$ cat src/rtl/stream_decoder_pkg.sv
// Shared definitions for the stream decoder: FSM state encoding, default
// parameter values and the parity helper used by the optional parity check
// (enabled with STREAM_DECODER_PARITY_EN).
package stream_decoder_pkg;

  localparam int DEF_N    = 3;
  localparam int DEF_HOLD = 4;

  typedef enum logic [1:0] {
    S_IDLE = 2'd0,
    S_HOLD = 2'd1,
    S_GAP  = 2'd2
  } state_t;

  // True when {code, par} carries even parity; unused code bits must be zero.
  function automatic logic even_par_ok(input logic [15:0] code, input logic par);
    return ~(^{code, par});
  endfunction

endpackage

$ cat src/rtl/decoder_core.sv
// Combinational N to 2**N one-hot decoder; the exact inverse of the 8-to-3
// encoder. Instantiated twice by stream_decoder (direct and buffered paths).
module decoder_core #(
  parameter int N = 3
) (
  input  logic [N-1:0]      code,
  output logic [2**N-1:0]   onehot
);

  // One compare per output line.
  for (genvar i = 0; i < 2**N; i++) begin : g_line
    assign onehot[i] = (code == N'(i));
  end

endmodule

$ cat src/rtl/stream_decoder.sv
// Streaming one-hot decoder. Each accepted code is shown on Y for HOLD cycles
// followed by a single all-zero gap cycle; a one-entry buffer takes the next
// code while the current one is on display.
// Optional build macro: STREAM_DECODER_PARITY_EN adds in_par / par_err and
// drops transferred codes whose {in_code, in_par} is not even parity.
module stream_decoder
  import stream_decoder_pkg::*;
#(
  parameter int N    = DEF_N,
  parameter int HOLD = DEF_HOLD
) (
  input  logic              clk,
  input  logic              rst,
  input  logic              in_valid,
  output logic              in_ready,
  input  logic [N-1:0]      in_code,
  output logic [2**N-1:0]   Y,
  output logic              y_valid,
  output logic              busy,
`ifdef STREAM_DECODER_PARITY_EN
  input  logic              in_par,
  output logic              par_err,
`endif
  output logic [7:0]        sym_cnt
);

  localparam int OUT_W = 2**N;
  localparam logic [7:0] HOLD_LOAD = 8'(HOLD - 1);

  state_t             state_q, state_d;
  logic [OUT_W-1:0]   y_q, y_d;
  logic [7:0]         hold_q, hold_d;
  logic               buf_full_q, buf_full_d;
  logic [N-1:0]       buf_code_q, buf_code_d;
  logic [7:0]         cnt_q, cnt_d;
  logic [OUT_W-1:0]   dec_in, dec_buf;
  logic               xfer, par_ok, accept;

  decoder_core #(.N(N)) u_dec_in  (.code(in_code),    .onehot(dec_in));
  decoder_core #(.N(N)) u_dec_buf (.code(buf_code_q), .onehot(dec_buf));

  // in_ready comes straight from the buffer flag, never from in_valid.
  assign in_ready = ~buf_full_q;
  assign xfer     = in_valid & in_ready;

`ifdef STREAM_DECODER_PARITY_EN
  logic par_err_q;
  assign par_ok  = even_par_ok(16'(in_code), in_par);
  assign par_err = par_err_q;

  // One-cycle pulse after a transfer that failed the parity check.
  always_ff @(posedge clk) begin
    if (rst) par_err_q <= 1'b0;
    else     par_err_q <= xfer & ~par_ok;
  end
`else
  assign par_ok = 1'b1;
`endif

  // A bad-parity transfer still completes the handshake but is dropped here.
  assign accept = xfer & par_ok;

  // Next-state logic; outputs are registered so everything is computed here.
  always_comb begin
    state_d    = state_q;
    y_d        = y_q;
    hold_d     = hold_q;
    buf_full_d = buf_full_q;
    buf_code_d = buf_code_q;
    cnt_d      = cnt_q;
    case (state_q)
      S_IDLE: begin
        // A code buffered on the GAP->IDLE edge is popped ahead of new input;
        // in_ready is low then, so no transfer can collide with the pop.
        if (buf_full_q) begin
          y_d        = dec_buf;
          hold_d     = HOLD_LOAD;
          cnt_d      = cnt_q + 8'd1;
          buf_full_d = 1'b0;
          state_d    = S_HOLD;
        end else if (accept) begin
          y_d     = dec_in;
          hold_d  = HOLD_LOAD;
          cnt_d   = cnt_q + 8'd1;
          state_d = S_HOLD;
        end
      end
      S_HOLD: begin
        if (accept) begin
          buf_full_d = 1'b1;
          buf_code_d = in_code;
        end
        if (hold_q != 8'd0) begin
          hold_d = hold_q - 8'd1;
        end else begin
          y_d     = '0;
          state_d = S_GAP;
        end
      end
      S_GAP: begin
        if (buf_full_q) begin
          y_d        = dec_buf;
          hold_d     = HOLD_LOAD;
          cnt_d      = cnt_q + 8'd1;
          buf_full_d = 1'b0;
          state_d    = S_HOLD;
        end else begin
          if (accept) begin
            buf_full_d = 1'b1;
            buf_code_d = in_code;
          end
          state_d = S_IDLE;
        end
      end
      default: begin
        y_d     = '0;
        state_d = S_IDLE;
      end
    endcase
  end

  // State register; reset aborts the symbol and drops any buffered code.
  always_ff @(posedge clk) begin
    if (rst) begin
      state_q    <= S_IDLE;
      y_q        <= '0;
      hold_q     <= 8'd0;
      buf_full_q <= 1'b0;
      buf_code_q <= '0;
      cnt_q      <= 8'd0;
    end else begin
      state_q    <= state_d;
      y_q        <= y_d;
      hold_q     <= hold_d;
      buf_full_q <= buf_full_d;
      buf_code_q <= buf_code_d;
      cnt_q      <= cnt_d;
    end
  end

  assign Y       = y_q;
  assign y_valid = (state_q == S_HOLD);
  assign busy    = (state_q != S_IDLE) | buf_full_q;
  assign sym_cnt = cnt_q;

endmodule

$ cat config.mk
export PLATFORM = ihp-sg13g2
export DESIGN_NAME = stream_decoder
export DESIGN_NICKNAME = d
export VERILOG_FILES = /design/src/rtl/stream_decoder_pkg.sv /design/src/rtl/decoder_core.sv /design/src/rtl/stream_decoder.sv
export SDC_FILE = /design/constraint.sdc
export NUM_CORES = 1
export LEC_CHECK = 0
export ABC_CLOCK_PERIOD_IN_PS = 1100
export BUFFER_PORTS_ARGS = -buffer_cell sg13g2_buf_2
export CAP_MARGIN = 15
export CORE_ASPECT_RATIO = 1.4
export CORE_UTILIZATION = 40
export CTS_CLUSTER_DIAMETER = 150
export CTS_CLUSTER_SIZE = 6
export DETAILED_ROUTE_END_ITERATION = 7
export PLACE_DENSITY = 0.6
export RECOVER_POWER = 50
export SLEW_MARGIN = 30
export SYNTH_ARGS = -nofsm -noshare
export SYNTH_HDL_FRONTEND = slang
export SYNTH_SLANG_ARGS = --single-unit
$ cat constraint.sdc
create_clock -name clk -period 1.1 [get_ports clk]
set_input_delay 0.055 -clock clk [delete_from_list [all_inputs] [get_ports clk]]
set_output_delay 0.055 -clock clk [all_outputs]
set_load 0.02 [all_outputs]
# Word-level counts from Yosys, hierarchy flattened

Cells that the tools add are included.

Memory bits (writable): 0
Word-level logic and storage cells: 73
Bits in latches: 0
Bits in registers: 30
ROM bits: 0
Memories kept: 0
Output and inout bits: 19
Input bits: 6

$lt $le $gt $ge: 0
Add/subtract/negate cells: 2
Reduce and logical (&&, ||, !) cells: 14
Multiplexer cells: 26
$mul: 0
Eq/ne operators: 22
Divide/modulo/power cells: 0
Bitwise logic cells: 3
Shifts and indexed selects: 0

Operator list:

| kind                | number |
|---|---|
| $mux 8              | 11 |
| $pmux 8 s3          | 2 |
| $eq 3x3->1 const B  | 8 |
| $pmux 8 s2          | 1 |
| $eq 3x2->1 const B  | 4 |
| $add 8x1->8 const B | 1 |
| $reduce_bool 8->1   | 1 |
| $sub 8x1->8 const B | 1 |
| $eq 3x1->1 const B  | 2 |
| $logic_not 3->1     | 2 |
| $mux 2              | 3 |
| $mux 3              | 2 |
| $ne 2x2->1 const B  | 3 |
| $pmux 2 s3          | 1 |
| $pmux 3 s2          | 1 |
| $reduce_and 2->1    | 3 |
| $reduce_and 3->1    | 2 |
| $reduce_bool 2->1   | 3 |
| $mux 1              | 4 |
| $ne 2x1->1 const B  | 2 |
| $reduce_and 4->1    | 1 |
| $ne 3x3->1 const B  | 1 |
| $pmux 1 s3          | 1 |
| $reduce_bool 3->1   | 1 |
| 6 further kinds     | 6 |

# Logic depth before layout (Yosys ltp)

Gate-level depths: netlist of run 1.

Depth after elaboration: 5
Depth in mapped cells: 7
Mapped depth without buffers: 5

# Hierarchy

A second synthesis of run 1 with hierarchy kept.

Cells, all modules: 208
Area total of the unflattened synthesis: 3,300.3 um^2

Modules (own cells, without submodules):

| module         | cells each | instances | sequential area each (um^2) | area each (um^2) |
|---|---|---|---|---|
| stream_decoder | 184        | 1         | 1,469.7                     | 3,086.2 |
| decoder_core   | 12         | 2         | 0.0                         | 107.0 |

# Least setup slack after synthesis of run 1

OpenSTA, ideal clock, no wires.

Kind: register to register
Start point: register cnt_q[1], in the netlist sym_cnt[1]
End point: register cnt_q[7], in the netlist sym_cnt[7]
Path slack: 129 ps
Cell stages (with the launch flop): 4
Library setup time: 122 ps
Clock period less this slack: 971 ps
Required time: 978 ps
Data arrival time: 849 ps
Path buffers: 0
Cells stage by stage: dfrbpq_1 nand3_1 nor4_1 mux2_1

Cells in the longest elaborated chain, start to end: 4
Elaborated cells between the ends (all ways): 5
Classes of those cells: add/sub (1); mux (4)

Ends and longest elaborated chain:

| element                | RTL line                                                          | text |
|---|---|---|
| start, declared        | stream_decoder.sv:35                                              | `logic [7:0] cnt_q, cnt_d;` |
| start signal, assigned | stream_decoder.sv:137                                             | `cnt_q <= cnt_d;` |
| $add 8x1->8 *          | stream_decoder.sv:78, stream_decoder.sv:84, stream_decoder.sv:104 |  |
| $mux 8                 | stream_decoder.sv:81                                              | `end else if (accept) begin` |
| $mux 8                 | stream_decoder.sv:75                                              | `if (buf_full_q) begin` |
| $pmux 8 s2 *           | stream_decoder.sv:71                                              | `case (state_q)` |

Mark *: on every way between the ends. The rest lies on a longest branch, timed or not. The select of a mux whose other input is x is not followed.
A chain may end at the register's enable or synchronous reset.

# Worst setup path after layout of run 1

Start point: register state_q[1]
End point: register hold_q[1]

Cells in the longest elaborated chain, start to end: 3
Elaborated cells between the ends (all ways): 9
Classes of those cells: eq/ne (5); mux (1); reduce/logical (3)

Ends and longest elaborated chain:

| element                                             | RTL line              | text |
|---|---|---|
| start, declared                                     | stream_decoder.sv:30  | `state_t state_q, state_d;` |
| start signal, assigned                              | stream_decoder.sv:132 | `state_q <= state_d;` |
| $eq 2x1->1 (tied with other cells)                  | stream_decoder.sv:71  |  |
| $ne 2x1->1 (no source line) (tied with other cells) | --                    |  |
| $reduce_and 4->1 (no source line)                   | --                    |  |
| end signal, assigned                                | stream_decoder.sv:134 | `hold_q <= hold_d;` |
| end, declared                                       | stream_decoder.sv:32  | `logic [7:0] hold_q, hold_d;` |

Parallel ways exist; a longest one is shown, timed or not.

==> results of run 1 <==
==> final timing paths <==
path	from	to	slack [ps]	depth (start not counted)
worst max-delay path	state_q[1]	hold_q[1]	90	5
worst min-delay path	in_valid	buf_full_q	40	3
worst max register to register	state_q[1]	hold_q[1]	90	5
worst min register to register	hold_q[7]	hold_q[7]	300	2
==> state kept, by name, summed over array words and instances, names as in the netlist <==
signal	flops
Y	8
hold_q	8
sym_cnt	8
buf_code_q	3
state_q	2
buf_full_q	1
==> worst min-delay path, delay by kind of cell <==
kind | cells | cell delay (ps)
buffers and inverters | 1 | 80
AO/OA/AOI/OAI | 1 | 50
AND/OR/NAND/NOR | 1 | 50
==> kinds of logic (layout without fill, tap and decap cells) <==
family	Yosys count	count (layout)	synth area share, %
compound gates	55	55	17.1
xor+xnor	1	1	0.471
buf+inv	19	62	5.24
flops	30	30	47.7
mux	7	7	4.12
other cells	1	30	0.235
simple gates	84	84	25.2
==> final cells by class <==
| class | count | area, sq um |
|---|---|---|
| Timing Repair Buffer | 42 | 321 |
| Sequential cell | 30 | 1470 |
| Multi-Input combinational cell | 147 | 1470 |
| Fill cell | 482 | 3880 |
| Tie cell | 30 | 218 |
| Clock inverter | 2 | 10.9 |
| Clock buffer | 9 | 131 |
| Inverter | 9 | 49.0 |
==> per-layer routing <==
layer / share of wire, % / global-route usage (%)
Metal2: 57 / 14.2
Metal3: 40 / 7.12
Metal4: 2.4 / 0
Metal5: 0 / 0
==> Yosys cell counts, drive strengths merged <==
library cell  instances
mux2                  7
a21o                  1
buf                  10
or2                   2
dfrbpq               30
a22oi                 8
nor2                 17
tiehi                 1
nor2b                24
a21oi                19
nor3                  8
nor4                  5
nand2                 9
nand3                 4
inv                   9
o21ai                27
nand4                 1
nand2b                7
and2                  4
xnor2                 1
or3                   3
==> report_power, final <==
group	internal [mW]	switching [mW]	total (mW)
registers	1.58	0.0515	1.63
logic	0.189	0.289	0.478
clock network	0.304	0.256	0.560
total	2.07	0.596	2.67
==> through the flow <==
stage / hold slack, ps / total power, mW / util, % / worst slack, ps / instances
global placement: 284 / 2.13 / 46.8 / 23.1 / 258
floorplan: 173 / 2.01 / - / 129 / 226
global route: 36.0 / 2.81 / 48.6 / 0.648 / 269
detailed placement: 271 / 2.13 / 46.8 / 28.6 / 258
CTS: 33.1 / 2.70 / 48.7 / 23.4 / 269
finish: 43.4 / 2.67 / 48.6 / 90.8 / 269
==> cells in the final DEF, fill, tap and decap left out, drive strengths merged, types with 5 or more instances in the layout <==
master / n
nand2: 9
tiehi: 30
nor4: 5
nand2b: 7
a21oi: 19
nor2b: 24
inv: 11
mux2: 7
a22oi: 8
buf: 51
nor3: 8
nor2: 17
o21ai: 27
dfrbpq: 30
==> timing repair <==
| action | CTS | global route |
|---|---|---|
| resized for setup | 0 | 4 |
| hold buffers | 0 | 0 |
| endpoints found under the setup margin | 0 | 15 |
| setup buffers | 0 | 0 |
==> metrics, run 1 <==
share of layout cells above drive strength 1 a little over a tenth; htree depth 3; drt initial violations between 60 and 70; status complete, no violations; PD cells about 730 mW/mm^2; crit start category flip-flop; Seq/Total Area, Yosys 47.7%; Vias 1,527; Static Leakage approximately 250 nW; I/O Buffers 24; cell family with most CP delay simple AND/OR/NAND/NOR gates; critical path's largest stage delay ~220 ps; drt first pass iters 4; Hold WC Path Type input pin to flip-flop; Max Slew Vio Count 0; final worst path period share 91.7%; fin nets between 200 and 300; n_taps 0; setup TNS 0 ps; wire per inst 19.0 microns; clock buffer depth 2; routed length on Metal4 125 microns; max_slew headroom 89.9%; final setup vio count 0; Buf+Inv Stages, Crit Path 1; antenna violations before repair 0; crit end category flip-flop; total CTS buffers 9; Worst Clk Skew around 4.8 ps; ranking of synthesized cells by area dfrbpq_1 48%, o21ai_1 7.9%, nor2b_1 6.5%; all-layer global routing usage approximately 5.1%; Synth Register Bits 30; detailed-route DRC error count 0; Die ar. 0.0152 sq mm; final antenna-violating net count 0; CP cell instances nand2b_2 > inv_1 > nand3_1 > a21oi_1 > nor3_1; max cap viols 0; Core ar. around 0.0075 sq mm; die width 109 microns; DRT Wirelength 5110 microns; Final Critical Period between 1000 and 1500 ps; Syn Inst Count just under 200; Routed Metal2 length 2920 microns; routed wl Metal3 ~2100 microns; diodes inserted 0; CP max stage cell dfrbpq_1; CTS tree built; vias in the first global route ~1,500; worst-path fanout max 7; largest net degree at the start of global routing 9; WS Path Type flip-flop to flip-flop; Detail Placement HPWL 4030 microns; CTS root buffer buf_4; global-route wire length before repair 8460 microns; Overflow after GRT 0; max-fanout violation count 0; Layout area overhead 18.8%; Synth Cell Area ~0.003 sq mm; RD Place Congestion approximately 0.47; average vias per placed instance 5.68; dpl cell area ~0.0035 sq mm; biggest area consumer among synthesized cells dfrbpq_1; Worst EP required approximately 1200 ps; Tightest Pin Transition 252 ps; die height 139 microns; synthesis warning total 1; I/O pin count 25; CTS Sinks 30; VDD IR max 12.7 mV; Synth top area share approximately 48%; Final Hold Vio Count 0; syn_area_per_cell approximately 16 sq um; crit path DAT approximately 1100 ps; # rows 27; Clock Latency Late Sink about 220 ps; clk slew on worst S/H paths ~40 ps; unrepaired setup endpoints after global routing no; post-synthesis cell type count 27; Design Area, Final roughly 0.0037 sq mm; maximum clock frequency approximately 1000 MHz; Starting Density between 40% and 50%
(Power assumes the default switching activity.)
==> inputs of run 2 (changes only) <==
--- a/config.mk
+++ b/config.mk
@@ -8,7 +8,7 @@
 export ABC_CLOCK_PERIOD_IN_PS = 1100
 export BUFFER_PORTS_ARGS = -buffer_cell sg13g2_buf_2
 export CAP_MARGIN = 15
-export CORE_ASPECT_RATIO = 1.4
+export CORE_ASPECT_RATIO = 1.5
 export CORE_UTILIZATION = 40
 export CTS_CLUSTER_DIAMETER = 150
 export CTS_CLUSTER_SIZE = 6
==> metrics, run 2 (synthesized netlist as in run 1, its figures left out) <==
crit path DAT 1130 ps (was 1110 ps); Final Hold Vio Count 0 (unchanged); crit end category flip-flop (unchanged); total CTS buffers 9 (unchanged); global-route wire length before repair 8420 microns (was 8460 microns); WS Path Type flip-flop to flip-flop (unchanged); PnR worst setup slack 76.7 ps (was 90.8 ps); CP max stage cell dfrbpq_2 (was dfrbpq_1); routed wl Metal3 2050 microns (was 2070 microns); vias in the first global route 1,459 (was 1,467); dpl cell area 0.00354 sq mm (was 0.00353 sq mm); Worst EP required 1210 ps (was 1200 ps); most common cell after layout, fill and taps aside buf_1 (unchanged); PD cells 737 mW/mm^2 (was 729 mW/mm^2); max_slew headroom 89.9% (about the same); share of layout cells above drive strength 1 10.4% (unchanged); fin nets 275 (unchanged); drt first pass iters 4 (unchanged); max-fanout violation count 0 (unchanged); CTS root buffer buf_4 (unchanged); largest net degree at the start of global routing 9 (unchanged); htree depth 3 (unchanged); maximum clock frequency 977 MHz (was 991 MHz); crit start category flip-flop (unchanged); CTS Sinks 30 (unchanged); clk slew on worst S/H paths 40 ps (about the same); clock buffer depth 2 (unchanged); Starting Density 41.0% (was 40.9%); final antenna-violating net count 0 (unchanged); final worst path period share 93.0% (was 91.7%); I/O Buffers 24 (unchanged); Placement Setup Slack 68.0 ps (was 28.6 ps); diodes inserted 0 (unchanged); unrepaired setup endpoints after global routing no (unchanged); wire per inst 19.6 microns (was 19.0 microns); Routed Metal2 length 3070 microns (was 2920 microns); Design Area, Final 0.00367 sq mm (about the same); commonest non-fill, non-tap cells in the layout 32 x buf_1, 30 x tiehi, 29 x dfrbpq_1, 27 x o21ai_1, 22 x nor2b_1 (was 33 x buf_1, 30 x dfrbpq_1, 30 x tiehi, 27 x o21ai_1, 21 x nor2b_1); Buf+Inv Stages, Crit Path 1 (unchanged); Clock Latency Late Sink 230 ps (was 220 ps); worst-path fanout max 5 (was 7); n_taps 0 (unchanged); cell family with most CP delay simple AND/OR/NAND/NOR gates (unchanged); Core ar. 0.00752 sq mm (was 0.00754 sq mm); Static Leakage 245 nW (was 249 nW); die width 107 microns (was 109 microns); all-layer global routing usage 5.31% (was 5.08%); critical path's largest stage delay 210 ps (was 220 ps); Overflow after GRT 0 (unchanged); routed length on Metal4 137 microns (was 125 microns); antenna violations before repair 0 (unchanged); CTS tree built (unchanged); detailed-route DRC error count 0 (unchanged); Layout area overhead 18.9% (was 18.8%); Max Slew Vio Count 0 (unchanged); Detail Placement HPWL 4050 microns (was 4030 microns); Worst Clk Skew 3.82 ps (was 4.83 ps); final setup vio count 0 (unchanged); die height 143 microns (was 139 microns); max cap viols 0 (unchanged); Hold WC Path Type input pin to flip-flop (unchanged); RD Place Congestion 0.455 (was 0.468); Tightest Pin Transition 254 ps (was 252 ps); Final Critical Period 1020 ps (was 1010 ps); VDD IR max 5.28 mV (was 12.7 mV); I/O pin count 25 (unchanged); setup TNS 0 ps (unchanged); Vias 1,495 (was 1,527); drt initial violations 86 (was 69); # rows 28 (was 27); DRT Wirelength 5280 microns (was 5110 microns); average vias per placed instance 5.56 (was 5.68); status complete, no violations (unchanged); Die ar. 0.0152 sq mm (about the same); CP cell instances nor2b_2 > o21ai_1 > buf_2 > nor3_1 > mux2_1 (was nand2b_2 > inv_1 > nand3_1 > a21oi_1 > nor3_1)
-- run 2: cell count changes in the layout (fill, tap and decap cells not counted) --
cell      previous run  this run
buf_1               33        32
buf_8                0         1
dfrbpq_1            30        29
dfrbpq_2             0         1
nor2b_1             21        22
nor2b_2              3         2
nor4_1               1         2
nor4_2               4         3
-- run 2: worst register-to-register path, stage delays in order (launching register included) --
cell and delay, ps:
dfrbpq_2 210, nor2b_2 90, o21ai_1 160, buf_2 130, nor3_1 140, mux2_1 190
-- run 2: repair_timing --
| item | in CTS | in global routing |
|---|---|---|
| setup buffers | 0 | 1 |
| setup endpoints to repair | 0 | 5 |
| resized for setup | 0 | 3 |
| hold buffers | 0 | 0 |
-- run 2: cell type report --
class / count / area [sq um]
flip-flops and latches: 30 / 1470
multi-input cells: 147 / 1450
repair buffers: 42 / 337
clock buffers: 9 / 131
tie cells: 30 / 218
inverters: 9 / 49.0
fillers: 492 / 3850
clock inverters: 2 / 10.9
-- run 2: worst paths after layout --
check	from	to	slack, ps	depth (start not counted)
setup / recovery	state_q[1]	sym_cnt[5]	80	5
hold / removal	in_valid	buf_full_q	40	3
setup reg to reg	state_q[1]	sym_cnt[5]	80	5
hold reg to reg	hold_q[7]	hold_q[7]	310	2
-- run 2: per-stage QoR --
stage | hold slack (ps) | instances | util [%] | total power, mW
floorplan | 173 | 226 | - | 2.01
finish | 43.9 | 269 | 48.8 | 2.70
detailed placement | 278 | 257 | 47.1 | 2.15
CTS | 41.8 | 268 | 49.0 | 2.73
global placement | 281 | 257 | 47.1 | 2.14
global route | 36.7 | 269 | 48.8 | 2.84
-- run 2: where the power goes --
group / total, mW / internal [mW] / switching, mW
combinational: 0.502 / 0.201 / 0.301
clock: 0.572 / 0.304 / 0.269
sequential: 1.63 / 1.58 / 0.0473
-- run 2: routing by layer --
layer | global-route usage (%) | vias to the layer above | part of all wire, %
Metal3 | 7.39 | 29 | 39
Metal2 | 14.6 | 649 | 58
Metal4 | 0.0951 | 2 | 2.6
Metal5 | 0 | - | 0.38
Metal1 | - | 815 | -
==> inputs of run 3 (changes only) <==
--- a/config.mk
+++ b/config.mk
@@ -13,9 +13,10 @@
 export CTS_CLUSTER_DIAMETER = 150
 export CTS_CLUSTER_SIZE = 6
 export DETAILED_ROUTE_END_ITERATION = 7
-export PLACE_DENSITY = 0.6
+export PLACE_DENSITY = 0.59
 export RECOVER_POWER = 50
 export SLEW_MARGIN = 30
 export SYNTH_ARGS = -nofsm -noshare
 export SYNTH_HDL_FRONTEND = slang
+export SYNTH_HIERARCHICAL = 1
 export SYNTH_SLANG_ARGS = --single-unit
==> metrics, run 3 <==
RD Place Congestion 0.458 (was 0.455); post-synthesis cell type count 32 (was 27); critical path's largest stage delay 200 ps (was 210 ps); ranking of synthesized cells by area dfrbpq_1 45%, mux2_1 11%, a21oi_1 4.1% (was dfrbpq_1 48%, o21ai_1 7.9%, nor2b_1 6.5%); syn_area_per_cell 15.9 sq um (was 15.7 sq um); CTS Sinks 30 (unchanged); antenna violations before repair 0 (unchanged); detailed-route DRC error count 0 (unchanged); VDD IR max 3.53 mV (was 5.28 mV); drt first pass iters 4 (unchanged); Worst EP required 1200 ps (was 1210 ps); clock buffer depth 2 (unchanged); Final Critical Period 1040 ps (was 1020 ps); final setup vio count 0 (unchanged); Starting Density 41.0% (about the same); Die ar. 0.0160 sq mm (was 0.0152 sq mm); Synth top area share 44.5% (was 47.7%); PD cells 698 mW/mm^2 (was 737 mW/mm^2); Vias 1,517 (was 1,495); crit path DAT 1130 ps (about the same); I/O pin count 25 (unchanged); CP cell instances nor4_2 > buf_1 > a21o_1 > nand4_1 > nand3_1 (was nor2b_2 > o21ai_1 > buf_2 > nor3_1 > mux2_1); drt initial violations 96 (was 86); Synth Register Bits 30 (unchanged); Seq/Total Area, Yosys 44.5% (was 47.7%); Worst Clk Skew 4.11 ps (was 3.82 ps); max-fanout violation count 0 (unchanged); share of layout cells above drive strength 1 10.9% (was 10.4%); Synth Cell Area 0.00330 sq mm (was 0.00308 sq mm); Overflow after GRT 0 (unchanged); worst-path fanout max 5 (unchanged); post-synthesis xor/xnor area fraction 0.440% (was 0.471%); crit start category flip-flop (unchanged); diodes inserted 0 (unchanged); crit end category flip-flop (unchanged); final antenna-violating net count 0 (unchanged); CP max stage cell dfrbpq_1 (was dfrbpq_2); ys flop type dfrbpq_1 (unchanged); maximum clock frequency 966 MHz (was 977 MHz); CTS tree built (unchanged); synthesis warning total 5 (was 1); n_taps 0 (unchanged); CTS root buffer buf_4 (unchanged); Final Hold Vio Count 0 (unchanged); final worst path period share 94.1% (was 93.0%); Clock Latency Late Sink 220 ps (was 230 ps); biggest area consumer among synthesized cells dfrbpq_1 (unchanged); die height 146 microns (was 143 microns); status complete, no violations (unchanged); average vias per placed instance 5.32 (was 5.56); max_slew headroom 90.3% (was 89.9%); simple-gate share of the synthesized area 29.8% (was 25.2%); Max Slew Vio Count 0 (unchanged); max cap viols 0 (unchanged); Static Leakage 268 nW (was 245 nW); Syn Inst Count 208 (was 197); fillers 511 (was 492); setup TNS 0 ps (unchanged); htree depth 3 (unchanged); Tightest Pin Transition 242 ps (was 254 ps); all-layer global routing usage 5.18% (was 5.31%); most common cell after layout, fill and taps aside buf_1 (unchanged); Layout area overhead 18.5% (was 18.9%); flop-to-flop setup slack 60 ps (was 80 ps); vias in the first global route 1,463 (was 1,459); largest net degree at the start of global routing 9 (unchanged); dominant combinational cell family by area after synthesis simple AND/OR/NAND/NOR gates (unchanged); post-synthesis compound-gate area fraction 8.35% (was 17.1%); commonest non-fill, non-tap cells in the layout 36 x buf_1, 30 x tiehi, 29 x dfrbpq_1, 20 x mux2_1 (was 32 x buf_1, 30 x tiehi, 29 x dfrbpq_1, 27 x o21ai_1, 22 x nor2b_1); clk slew on worst S/H paths 40 ps (about the same); I/O Buffers 24 (unchanged); wire per inst 19.7 microns (was 19.6 microns); Detail Placement HPWL 4400 microns (was 4050 microns); global-route wire length before repair 9070 microns (was 8420 microns); # rows 29 (was 28); top cells by count, synth 30 x dfrbpq_1, 20 x mux2_1, 16 x nor2_1, 15 x a21oi_1 (was 30 x dfrbpq_1, 27 x o21ai_1, 22 x nor2b_1, 17 x a21oi_1, 17 x nor2_1); Core ar. 0.00805 sq mm (was 0.00752 sq mm); unrepaired setup endpoints after global routing no (unchanged); total CTS buffers 9 (unchanged); die width 109 microns (was 107 microns); fin nets 291 (was 275); Power Total 2.73 mW (was 2.70 mW); DRT Wirelength 5600 microns (was 5280 microns); most common cell in the synthesized netlist dfrbpq_1 (unchanged); WS Path Type flip-flop to flip-flop (unchanged); Hold WC Path Type input pin to flip-flop (unchanged); multiplexer share of the synthesized area 11.0% (was 4.12%)
[run 3: cell count changes after synthesis, sizes merged, moves of 3 or more]
cell	before	now
and2	4	11
nand2	9	13
nand3	4	13
inv	9	14
a22oi	8	2
o21ai	27	10
mux2	7	20
nand2b	7	10
a21oi	19	15
nor2b	24	17
[run 3: kinds of logic after synthesis]
family / after synthesis
buffers and inverters: 22
xor gates and xnor gates: 1
muxes: 20
AOI/OAI and AO/OA: 29
other: 1
DFF: 30
and+or+nand+nor: 105
[run 3: per-layer routing]
metal / GRT usage, % / vias to the layer above / wire length (microns)
Metal1: - / 858 / -
Metal2: 15.6 / 643 / 3380
Metal3: 6.42 / 16 / 2110
Metal4: 0 / 0 / 118
Metal5: 0 / - / 0
[run 3: what timing repair did]
item / 4_1_cts / 5_1_grt
resized for setup: 0 / 3
hold buffers: 0 / 0
endpoints found under the setup margin: 0 / 19
setup buffers: 0 / 4
[run 3: metrics by stage]
stage                     util (%)  area, sq um  setup WS [ps]  cells  hold slack (ps)
after global placement        46.7         3760           63.6    270              268
after floorplan                  -         3510            108    237              161
final                         48.6         3910           64.4    285             45.0
after global routing          48.6         3910           1.22    285             49.8
after detailed placement      46.7         3760           56.1    270              272
after CTS                     48.5         3900           36.3    281             37.9
[run 3: final timing paths]
check | startpoint | end | cells past startpoint
setup / recovery | hold_q[2] | hold_q[4] | 5
hold / removal | in_code[0] | buf_code_q[0] | 3
setup reg to reg | hold_q[2] | hold_q[4] | 5
hold reg to reg | hold_q[7] | hold_q[7] | 2
[run 3: cell type report]
cell class | count | area (sq um) | share of cell area, %
flip-flops and latches | 30 | 1470 | 37.6
clock inverters | 2 | 10.9 | 0.278
repair buffers | 45 | 357 | 9.14
clock buffers | 9 | 131 | 3.34
inverters | 14 | 78.0 | 2.00
multi-input cells | 155 | 1640 | 42.0
tie cells | 30 | 218 | 5.57
[run 3: critical path, delay by kind of cell, from the launching register on]
family	cells	cell delay (ps)
AND/OR/NAND/NOR	3	410
AO/OA/AOI/OAI	1	180
buffers and inverters	1	130
flip-flops	1	200
[run 3: where the power goes]
part           switching, mW  internal (mW)  total [mW]
Combinational          0.290          0.251       0.541
Sequential            0.0450           1.58        1.63
Clock                  0.258          0.304       0.562
